### src/rtl/frame_reader.sv
// rtl/frame_reader.sv - raster-order reader of multi_solver results onto a pixel stream
// Optional build macro PALETTE_EN selects a 16-entry colour lookup for pix_data.
module frame_reader #(
  parameter int NUM_SOLVERS = 1,
  parameter int WIDTH       = 640,
  parameter int HEIGHT      = 480
) (
  input  logic        clock,
  input  logic        reset,
  input  logic        start,
  input  logic        solvers_done,
  output logic [5:0]  rd_solver_id,
  output logic [18:0] rd_addr,
  input  logic [3:0]  rd_data_in,
  output logic        pix_valid,
  input  logic        pix_ready,
  output logic [7:0]  pix_data,
  output logic [9:0]  pix_x,
  output logic [8:0]  pix_y,
  output logic        pix_sof,
  output logic        pix_eol,
  output logic        busy,
  output logic        frame_done
);

  localparam logic [5:0] ID_LAST = 6'(NUM_SOLVERS - 1);
  localparam logic [9:0] X_LAST  = 10'(WIDTH - 1);
  localparam logic [8:0] Y_LAST  = 9'(HEIGHT - 1);

  typedef enum logic [2:0] {
    S_IDLE,
    S_ISSUE,
    S_WAIT,
    S_CAPTURE,
    S_PRESENT,
    S_DONE
  } state_t;

  state_t      state;
  state_t      state_next;
  logic        pending;
  logic [9:0]  x;
  logic [8:0]  y;
  logic [5:0]  id;
  logic [18:0] addr;
  logic [7:0]  pix_value;

  logic go;
  logic abort;
  logic accept;
  logic last_pix;
  logic capture;
  logic advance;
  logic clear_cnt;

  // Read address is the live counter pair; it only moves on accept, so it stays
  // stable across ISSUE, WAIT and CAPTURE as multi_solver's output mux requires.
  assign rd_solver_id = id;
  assign rd_addr      = addr;
  assign busy         = (state != S_IDLE);

  assign go        = (start | pending) & solvers_done;
  assign abort     = (state != S_IDLE) & ~solvers_done;
  assign last_pix  = (x == X_LAST) & (y == Y_LAST);
  assign accept    = (state == S_PRESENT) & pix_ready & ~abort;
  assign capture   = (state == S_CAPTURE) & ~abort;
  assign advance   = accept & ~last_pix;
  assign clear_cnt = abort | (state == S_DONE) | (accept & last_pix);

`ifdef PALETTE_EN
  always_comb begin
    pix_value = {rd_data_in, 4'hF};
    if (rd_data_in == 4'hF) begin
      pix_value = 8'h00;
    end
  end
`else
  assign pix_value = {{4{rd_data_in[3]}}, rd_data_in};
`endif

  always_ff @(posedge clock) begin
    if (!reset) begin
      state <= S_IDLE;
    end else begin
      state <= state_next;
    end
  end

  always_comb begin
    state_next = state;
    case (state)
      S_IDLE:    if (go) state_next = S_ISSUE;
      S_ISSUE:   state_next = S_WAIT;
      S_WAIT:    state_next = S_CAPTURE;
      S_CAPTURE: state_next = S_PRESENT;
      S_PRESENT: if (pix_ready) state_next = last_pix ? S_DONE : S_ISSUE;
      S_DONE:    state_next = S_IDLE;
      default:   state_next = S_IDLE;
    endcase
    if (abort) begin
      state_next = S_IDLE;
    end
  end

  always_ff @(posedge clock) begin
    if (!reset) begin
      pending    <= 1'b0;
      x          <= '0;
      y          <= '0;
      id         <= '0;
      addr       <= '0;
      pix_valid  <= 1'b0;
      pix_data   <= '0;
      pix_x      <= '0;
      pix_y      <= '0;
      pix_sof    <= 1'b0;
      pix_eol    <= 1'b0;
      frame_done <= 1'b0;
    end else begin
      frame_done <= 1'b0;
      // A start seen while the solvers are still running is remembered until done.
      if (state == S_IDLE) begin
        pending <= (start | pending) & ~solvers_done;
      end else begin
        pending <= 1'b0;
      end

      if (clear_cnt) begin
        x    <= '0;
        y    <= '0;
        id   <= '0;
        addr <= '0;
      end else if (advance) begin
        if (id == ID_LAST) begin
          id   <= '0;
          addr <= addr + 19'd1;
        end else begin
          id <= id + 6'd1;
        end
        if (x == X_LAST) begin
          x <= '0;
          y <= y + 9'd1;
        end else begin
          x <= x + 10'd1;
        end
      end

      if (abort) begin
        pix_valid <= 1'b0;
      end else if (capture) begin
        pix_valid <= 1'b1;
        pix_data  <= pix_value;
        pix_x     <= x;
        pix_y     <= y;
        pix_sof   <= (x == '0) & (y == '0);
        pix_eol   <= (x == X_LAST);
      end else if (accept) begin
        pix_valid <= 1'b0;
        if (last_pix) begin
          frame_done <= 1'b1;
        end
      end
    end
  end

endmodule

### config.mk
export PLATFORM = ihp-sg13g2
export DESIGN_NAME = frame_reader
export DESIGN_NICKNAME = d
export VERILOG_FILES = /design/src/rtl/frame_reader.sv
export SDC_FILE = /design/constraint.sdc
export NUM_CORES = 1
export LEC_CHECK = 0
export BUFFER_PORTS_ARGS = -buffer_cell sg13g2_buf_2
export CORE_MARGIN = 20
export CORE_UTILIZATION = 50
export CTS_CLUSTER_SIZE = 6
export DETAILED_ROUTE_END_ITERATION = 10
export PLACE_DENSITY = 0.75
export SYNTH_ARGS = -nofsm -noshare
export SYNTH_HDL_FRONTEND = slang
export SYNTH_SLANG_ARGS = --single-unit
### constraint.sdc
create_clock -name clock -period 1.4 [get_ports clock]
set_input_delay 0.07 -clock clock [delete_from_list [all_inputs] [get_ports clock]]
set_output_delay 0.07 -clock clock [all_outputs]
set_load 0.01 [all_outputs]
==> results.json, run 1 <==
{
  "status": "finished, violations left",
  "violations": "max-fanout violations",
  "grt_max_degree": 17,
  "r2r_setup_slack_ps": 60,
  "tightest_slew_ps": 238,
  "worstHoldPathCells": 3,
  "skew_ps": 4.97,
  "arrival_ps": 1550,
  "wl_metal3_um": 6050,
  "layout-drive-gt1-share_pct": 19.6,
  "fmax_ghz": 0.747,
  "period_share_pct": 95.7,
  "htree_levels": 4,
  "cp-end-kind": "register",
  "crit_slowest_cell": "or4_1",
  "cp-start-kind": "register",
  "final_antenna_net_count": 0,
  "worst_ir_drop_vdd_mv": 15.1,
  "initial_core_util_pct": 51.5,
  "routed_wl_um": 15100,
  "worstPathMaxFanout": 5,
  "path_class": "reg2reg",
  "cp_cell_sequence": "and4_2 > nand3_1 > buf_2 > buf_4 > or4_1 > or3_1 > a21oi_1",
  "place_congestion": 0.498,
  "areaGrowthSynthToFinish_pct": 25.1,
  "synth_warnings": 1,
  "first_global_vias": 3795,
  "drt-wirelength-per-cell_um": 21.8,
  "cp_slowest_stage_delay_ps": 250,
  "io_buffers": 65,
  "drc_errors": 0,
  "drt_iter0_markers": 211,
  "synth_cells": 473,
  "hold_viol": 0,
  "final.min_clock_period_ps": 1340,
  "layout_commonest_cell": "buf_2",
  "grt_busiest_layer": "Metal2",
  "metal3_usage_pct": 10.8,
  "r2r_cells": 7,
  "synth-seq-cells": 75,
  "dieArea_um2": 27000,
  "seq_area_frac_synth_pct": 47.6,
  "taps": 0,
  "clock_latency_ps": 330,
  "wl_metal2_um": 8410,
  "cts_tree": "done",
  "insertedDiodeCount": 0,
  "die_w_um": 164,
  "drv_fanout": 1,
  "critPathRequiredTime_ps": 1610,
  "cts_sinks": 75,
  "grtUsageTotal_pct": 7.58,
  "clockRootBuffer": "buf_4",
  "viasPerCell": 5.64,
  "r2r-end": "y[7]$_SDFFE_PP0P_",
  "cts_inserted_buffers": 17,
  "hp-class": "in2reg",
  "hpwl_um": 11600,
  "min-delay-start": "start",
  "p_leak_nw": 379,
  "drv_cap": 0,
  "antenna_found_initial": 0,
  "core_area_um2": 15000,
  "r2r_start": "x[1]$_SDFFE_PP0P_",
  "p_per_area_nw_per_um2": 464,
  "die_y_um": 164,
  "cts.clk_slew.worst_paths_ps": 30,
  "final_util_pct": 64.4,
  "use_metal2_pct": 20.6,
  "whs_ps": 37.1,
  "dr_wl_metal4_um": 591,
  "io_pins": 66,
  "slew_viol_final": 0,
  "vias": 3883,
  "setup_viol": 0,
  "grt_first_pass_wirelength_um": 23500,
  "grtUsagemetal4_pct": 0.0684,
  "synthDistinctLibCells": 32,
  "cts_buffer_depth": 2,
  "overflow": 0,
  "synth_area_um2": 7720,
  "syn_avg_cell_area_um2": 16.3,
  "slew_headroom_pct": 90.5,
  "first_pass_iters": 5,
  "num_rows": 32,
  "final_nets": 695,
  "min_to": "pending$_SDFF_PN0_",
  "layout_common_cells": "buf_2, tiehi, dfrbpq_1, buf_1, a21oi_1"
}
[cell usage after synthesis]
cell type / instances / area [µm²]
dfrbpq_1: 75 / 3670
a21oi_1: 50 / 454
o21ai_1: 46 / 417
nor3_1: 45 / 408
nand2_1: 35 / 254
inv_1: 34 / 185
buf_1: 23 / 167
nand4_1: 21 / 229
nor2_1: 18 / 131
mux2_1: 17 / 308
or3_1: 14 / 178
buf_2: 10 / 90.7
nand3_1: 10 / 90.7
nor4_1: 10 / 109
buf_8: 9 / 212
nor3_2: 8 / 131
buf_4: 7 / 102
and2_1: 6 / 54.4
nor4_2: 5 / 109
xnor2_1: 5 / 72.6
or2_1: 4 / 36.3
or4_1: 4 / 58.1
xor2_1: 4 / 58.1
and4_1: 3 / 43.5
and3_1: 2 / 25.4
nor2_2: 2 / 21.8
and2_2: 1 / 10.9
and4_2: 1 / 16.3
buf_16: 1 / 45.4
nand2_2: 1 / 10.9
nand2b_1: 1 / 9.07
tiehi: 1 / 7.26
[cells by family after synthesis]
logic type / count (synthesis) / synth area share (%)
flip-flops: 75 / 47.6
other: 1 / 0.0940
buffers and inverters: 84 / 10.4
AND/OR/NAND/NOR: 191 / 24.9
multiplexers: 17 / 4.00
AO/OA/AOI/OAI: 96 / 11.3
XOR/XNOR: 9 / 1.69
[sequential cells by signal, indices dropped and copies added (netlist names)]
name and flops:
pix_eol 1, pix_x 10, pix_y 9, pix_valid 1, y 9, x 10, pending 1, rd_addr 19
pix_sof 1, frame_done 1, state 3, rd_solver_id 6, pix_data 4
[what timing repair did]
| action | in CTS | in global routing |
|---|---|---|
| setup endpoints to repair | 5 | 34 |
| hold endpoints to repair | 10 | 0 |
| hold buffers | 6 | 0 |
| gates resized for setup | 1 | 20 |
| setup buffers | 3 | 11 |
| pin swaps | 1 | 8 |
[worst max path at each step]
stage | endpoint | from
floorplan | rd_addr[18]$_SDFFE_PP0P_ | rd_solver_id[1]$_SDFFE_PP0P_
global placement | rd_addr[9]$_SDFFE_PP0P_ | state[0]$_SDFFE_PP0P_
detailed placement | rd_addr[9]$_SDFFE_PP0P_ | state[0]$_SDFFE_PP0P_
CTS | rd_addr[9]$_SDFFE_PP0P_ | rd_solver_id[3]$_SDFFE_PP0P_
global route | x[9]$_SDFFE_PP0P_ | state[0]$_SDFFE_PP0P_
finish | y[7]$_SDFFE_PP0P_ | x[1]$_SDFFE_PP0P_
[cell type report]
cell class	count	area, µm²
timing repair buffer	170	1570
fill	791	5330
clock buffer	17	392
sequential	75	3680
multi-input combinational	313	3260
inverter	34	185
clock inverter	5	27.2
tie	75	544
[routing by layer]
metal / vias up / part of all wire, %
Metal1: 2066 / -
Metal2: 1708 / 56
Metal3: 109 / 40
Metal4: 0 / 3.9
Metal5: - / 0
[report_power, final]
part,switching [mW],internal (mW),total (mW)
Sequential,0.00228,2.90,2.91
Clock,0.569,0.870,1.44
Combinational,0.0870,0.0445,0.132
Total,0.659,3.82,4.48
[through the flow]
| step | area (µm²) | worst slack, ps | setup TNS (ps) | total power [mW] | cells |
|---|---|---|---|---|---|
| after global routing | 9650 | -41.0 | -139 | 4.60 | 689 |
| after floorplan | 8260 | 71.2 | 0 | 3.02 | 547 |
| final | 9650 | 60.6 | 0 | 4.48 | 689 |
| after CTS | 9450 | 2.01 | 0 | 4.50 | 678 |
| after detailed placement | 8910 | -28.1 | -43.8 | 3.05 | 647 |
| after global placement | 8910 | 3.04 | 0 | 3.05 | 647 |
[critical path: cells and delay by family (launching register included)]
family	cells	cell delay [ps]
compound gates	1	80
flops	1	180
buf+inv	2	230
simple gates	4	740
Power figures use the tool's default switching activity.
==> run 2, diff against run 1 <==
--- a/config.mk
+++ b/config.mk
@@ -11,5 +11,5 @@
 export CTS_CLUSTER_SIZE = 6
 export DETAILED_ROUTE_END_ITERATION = 10
-export PLACE_DENSITY = 0.75
+export PLACE_DENSITY = 0.81
 export SYNTH_ARGS = -nofsm -noshare
 export SYNTH_HDL_FRONTEND = slang
==> constraint.sdc (replaced) <==
create_clock -name clock -period 1.4 [get_ports clock]
set_input_delay 0.21 -clock clock [delete_from_list [all_inputs] [get_ports clock]]
set_output_delay 0.21 -clock clock [all_outputs]
set_load 0.01 [all_outputs]
==> results.json, run 2 (same netlist as run 1, synthesis figures left out) <==
{
  "hold_viol": 0,
  "status": "finished, violations left",
  "overflow": 0,
  "p_sw_uw": 676,
  "worst_slack_ps": 18.0,
  "initial_core_util_pct": 51.5,
  "place_congestion": 0.510,
  "layout_commonest_cell": "tiehi",
  "p_leak_nw": 383,
  "cp-start-kind": "register",
  "first_global_vias": 3968,
  "final_nets": 694,
  "areaGrowthSynthToFinish_pct": 25.5,
  "dr_wl_metal4_um": 711,
  "first_pass_iters": 4,
  "clockPowerShare_pct": 32.4,
  "layout-drive-gt1-share_pct": 20.1,
  "clockRootBuffer": "buf_4",
  "antenna_found_initial": 0,
  "num_rows": 32,
  "rsz0062_at_grt": "yes",
  "cts_buffer_depth": 2,
  "setup_viol": 0,
  "vias": 3998,
  "hp-class": "in2reg",
  "dpl_worst_slack_ps": -17.7,
  "violations": "max-fanout violations",
  "path_class": "reg2reg",
  "clock_latency_ps": 340,
  "die_w_um": 164,
  "slew_viol_final": 0,
  "cts_inserted_buffers": 17,
  "wl_metal3_um": 6630,
  "htree_levels": 4,
  "hpwl_um": 11900,
  "worst_ir_drop_vdd_mv": 10.8,
  "cts_sinks": 75,
  "drv_fanout": 1,
  "final.min_clock_period_ps": 1380,
  "cts_hold_buf": 0,
  "drt-wirelength-per-cell_um": 22.9,
  "p_per_area_nw_per_um2": 464,
  "cts_tree": "done",
  "cts.clk_slew.worst_paths_ps": 30,
  "r2r_setup_slack_ps": 20,
  "slew_headroom_pct": 89.8,
  "dp_cells": 655,
  "die_y_um": 164,
  "internal-power_mw": 3.81,
  "seqPwrFrac_pct": 64.7,
  "layout.cells.non_filler": 688,
  "layout_common_cells": "tiehi, buf_2, buf_1, dfrbpq_1, a21oi_1",
  "core_area_um2": 15000,
  "drv_cap": 0,
  "skew_ps": 7.46,
  "grt_max_degree": 17,
  "fmax_ghz": 0.724,
  "pwr-share-comb_pct": 2.9,
  "drt_iter0_markers": 282,
  "viasPerCell": 5.81,
  "grt_first_pass_wirelength_um": 24800,
  "worstPathMaxFanout": 8,
  "taps": 0,
  "drc_errors": 0,
  "routed_wl_um": 15700,
  "critPathRequiredTime_ps": 1620,
  "cp-end-kind": "register",
  "dieArea_um2": 27000,
  "io_pins": 66,
  "power.share.switching_pct": 15.0,
  "insertedDiodeCount": 0,
  "period_share_pct": 98.7,
  "io_buffers": 65,
  "tightest_slew_ps": 256,
  "final_antenna_net_count": 0,
  "largest_register_ffs": 19,
  "grtUsageTotal_pct": 7.99,
  "wl_metal2_um": 8400,
  "arrival_ps": 1600
}
==> run 2: power by group through the flow <==
stage	Combinational (mW)	Sequential (mW)	Clock (mW)
finish	0.131	2.90	1.45
global route	0.148	2.90	1.56
CTS	0.124	2.90	1.47
detailed placement	0.123	2.94	0
global placement	0.119	2.93	0
floorplan	0.0854	2.93	0
==> run 2: routing by layer <==
layer | GRT usage, % | share of wire (%) | up-vias
Metal1 | - | - | 2060
Metal2 | 21.1 | 53 | 1792
Metal5 | 0 | 0 | -
Metal4 | 0.0855 | 4.5 | 0
Metal3 | 11.9 | 42 | 146
==> run 2: path summary, 6_finish.rpt <==
kind	from	endpoint	cells past startpoint
setup / recovery	state[1]$_SDFFE_PP0P_	rd_addr[2]$_SDFFE_PP0P_	7
hold / removal	rd_data_in[3]	pix_data[3]$_SDFFE_PN0P_	3
setup reg to reg	state[1]$_SDFFE_PP0P_	rd_addr[2]$_SDFFE_PP0P_	7
hold reg to reg	pix_eol$_SDFFE_PN0P_	pix_eol$_SDFFE_PN0P_	2
==> run 2: area by class of cell <==
type                            instances  area (µm²)
Clock buffer                           17         392
Clock inverter                          5        27.2
Fill cell                             763        5290
Inverter                               34         185
Multi-Input combinational cell        313        3290
Sequential cell                        75        3680
Tie cell                               75         544
Timing Repair Buffer                  169        1580
==> run 2: what timing repair did <==
action                                  CTS  global route
setup buffers                             2             9
gates resized for setup                   2            20
pin swaps                                 1             6
gates cloned                              0             0
endpoints found under the setup margin    7            34
==> run 2: critical path: stages, from the launching register on <==
cell	delay, ps
dfrbpq_2	190
or2_1	130
nor4_2	220
buf_1	210
nand2_2	100
buf_4	100
nor4_2	120
mux2_1	190
==> run 2: stage by stage <==
step	power, mW	setup TNS [ps]	instance area [µm²]	hold slack [ps]	utilization, %
floorplan	3.02	0	8260	289	-
global placement	3.05	0	9050	293	60.4
detailed placement	3.06	-33.8	9050	295	60.4
CTS	4.50	0	9500	29.9	63.4
global route	4.61	-218	9690	28.7	64.7
finish	4.49	0	9690	47.3	64.7
==> run 3, diff against run 2 <==
- CORE_UTILIZATION: 50 -> 45
- HOLD_SLACK_MARGIN: not set -> 0.02
- PLACE_DENSITY: 0.81 -> 0.75
==> results.json, run 3 (same netlist as run 1, synthesis figures left out) <==
{
  "cp-startpoint": "rd_solver_id[1]$_SDFFE_PP0P_",
  "fmax_ghz": 0.739,
  "io_pins": 66,
  "num_rows": 33,
  "setup_viol": 0,
  "r2r_cells": 7,
  "crit_end": "rd_addr[4]$_SDFFE_PP0P_",
  "htree_levels": 4,
  "final.min_clock_period_ps": 1350,
  "antenna_found_initial": 0,
  "period_share_pct": 96.6,
  "layout.cells.non_filler": 691,
  "cts_tree": "done",
  "r2r_setup_slack_ps": 50,
  "die_w_um": 171,
  "hold_viol": 0,
  "grt_first_pass_wirelength_um": 23800,
  "grt_max_degree": 17,
  "arrival_ps": 1570,
  "first_global_vias": 3829,
  "final_antenna_net_count": 0,
  "overflow": 0,
  "slew_headroom_pct": 89.6,
  "clock_latency_ps": 330,
  "cts_sinks": 75,
  "cts_buffer_depth": 2,
  "first_pass_iters": 4,
  "drc_errors": 0,
  "slew_viol_final": 0,
  "wl_metal2_um": 8170,
  "skew_ps": 3.68,
  "worst_ir_drop_vdd_mv": 12.2,
  "cts_inserted_buffers": 17,
  "die_y_um": 171,
  "viasPerCell": 5.65,
  "routed_wl_um": 15300,
  "placed_area_um2": 8960,
  "worstPathMaxFanout": 8,
  "r2r-end": "rd_addr[4]$_SDFFE_PP0P_",
  "whs_ps": 48.7,
  "dieArea_um2": 29200,
  "cts.clk_slew.worst_paths_ps": 30,
  "wl_metal3_um": 6430,
  "cp-end-kind": "register",
  "grtUsageTotal_pct": 7.09,
  "dr_wl_metal4_um": 651,
  "initial_core_util_pct": 47.4,
  "final_area_um2": 9630,
  "dp_cells": 653,
  "violations": "max-fanout violations",
  "largest_register_ffs": 19,
  "p_per_area_nw_per_um2": 466,
  "hp-class": "in2reg",
  "path_class": "reg2reg",
  "clockRootBuffer": "buf_4",
  "hpwl_um": 11800,
  "core_area_um2": 16300,
  "vias": 3907,
  "drv_fanout": 1,
  "tightest_slew_ps": 261,
  "drt-wirelength-per-cell_um": 22.1,
  "drv_cap": 0,
  "place_congestion": 0.514,
  "insertedDiodeCount": 0,
  "status": "finished, violations left",
  "io_buffers": 65,
  "rsz0062_at_grt": "yes",
  "layout_commonest_cell": "buf_2",
  "layout_common_cells": "buf_2, buf_1, tiehi, dfrbpq_1, a21oi_1",
  "p_leak_nw": 463,
  "layout-drive-gt1-share_pct": 20.5,
  "drt_iter0_markers": 184,
  "critPathRequiredTime_ps": 1620,
  "taps": 0,
  "r2r_start": "rd_solver_id[1]$_SDFFE_PP0P_",
  "cp-start-kind": "register",
  "min-delay-start": "rd_data_in[3]",
  "final_nets": 697,
  "areaGrowthSynthToFinish_pct": 24.7
}
==> run 3: changes by cell type in the layout (fill, tap and decap cells not counted), sizes merged <==
cell and change:
buf +2, dlygate4sd3 +1
==> run 3: where the power goes <==
| part | total (mW) | internal [mW] | switching (mW) |
|---|---|---|---|
| clock network | 1.45 | 0.871 | 0.579 |
| logic | 0.134 | 0.0441 | 0.0901 |
| registers | 2.91 | 2.90 | 0.00202 |
==> run 3: layer usage <==
layer   part of all wire, %  vias to the layer above  global-route usage, %
Metal3                   42                      121                   10.8
Metal2                   54                     1712                   18.2
Metal1                    -                     2074                      -
Metal5                    0                        -                      0
Metal4                  4.3                        0                  0.378
==> run 3: what timing repair did <==
item                                    4_1_cts  5_1_grt
setup buffers                                 2       13
pin swaps                                     1        9
endpoints found under the setup margin        8       37
endpoints found under the hold margin         0        1
resized for setup                             3       27
hold buffers                                  0        1
==> run 3: cell type report <==
type / instances / area (µm²)
fillers: 872 / 6660
flip-flops and latches: 75 / 3680
multi-input cells: 313 / 3290
repair buffers: 172 / 1510
tie cells: 75 / 544
clock buffers: 17 / 392
inverters: 34 / 185
clock inverters: 5 / 27.2
==> run 3: critical path: stages (launching register included) <==
cell      delay [ps]
dfrbpq_1         180
or4_1            220
nor3_2           120
buf_1            200
nand2_2          100
buf_1            130
nor3_2           110
mux2_1           170
==> run 3: per-stage QoR <==
| stage | setup TNS (ps) | util [%] | worst slack [ps] | power, mW |
|---|---|---|---|---|
| detailed placement | -208 | 55.0 | -38.3 | 3.05 |
| global route | -201 | 59.1 | -37.8 | 4.63 |
| CTS | 0 | 57.7 | 14.6 | 4.50 |
| floorplan | 0 | - | 71.2 | 3.02 |
| global placement | 0 | 54.9 | 13.5 | 3.05 |
| finish | 0 | 59.1 | 47.6 | 4.49 |
==> run 3: worst min path at each step <==
stage                                    end  depth (start not counted)  slack [ps]
detailed placement      pix_eol$_SDFFE_PN0P_                          2         290
finish              pix_data[3]$_SDFFE_PN0P_                          3          50
global placement        pix_eol$_SDFFE_PN0P_                          2         290
CTS                 pix_data[3]$_SDFFE_PN0P_                          3          40
global route        pix_data[1]$_SDFFE_PN0P_                          3          20
floorplan              state[1]$_SDFFE_PP0P_                          1         290
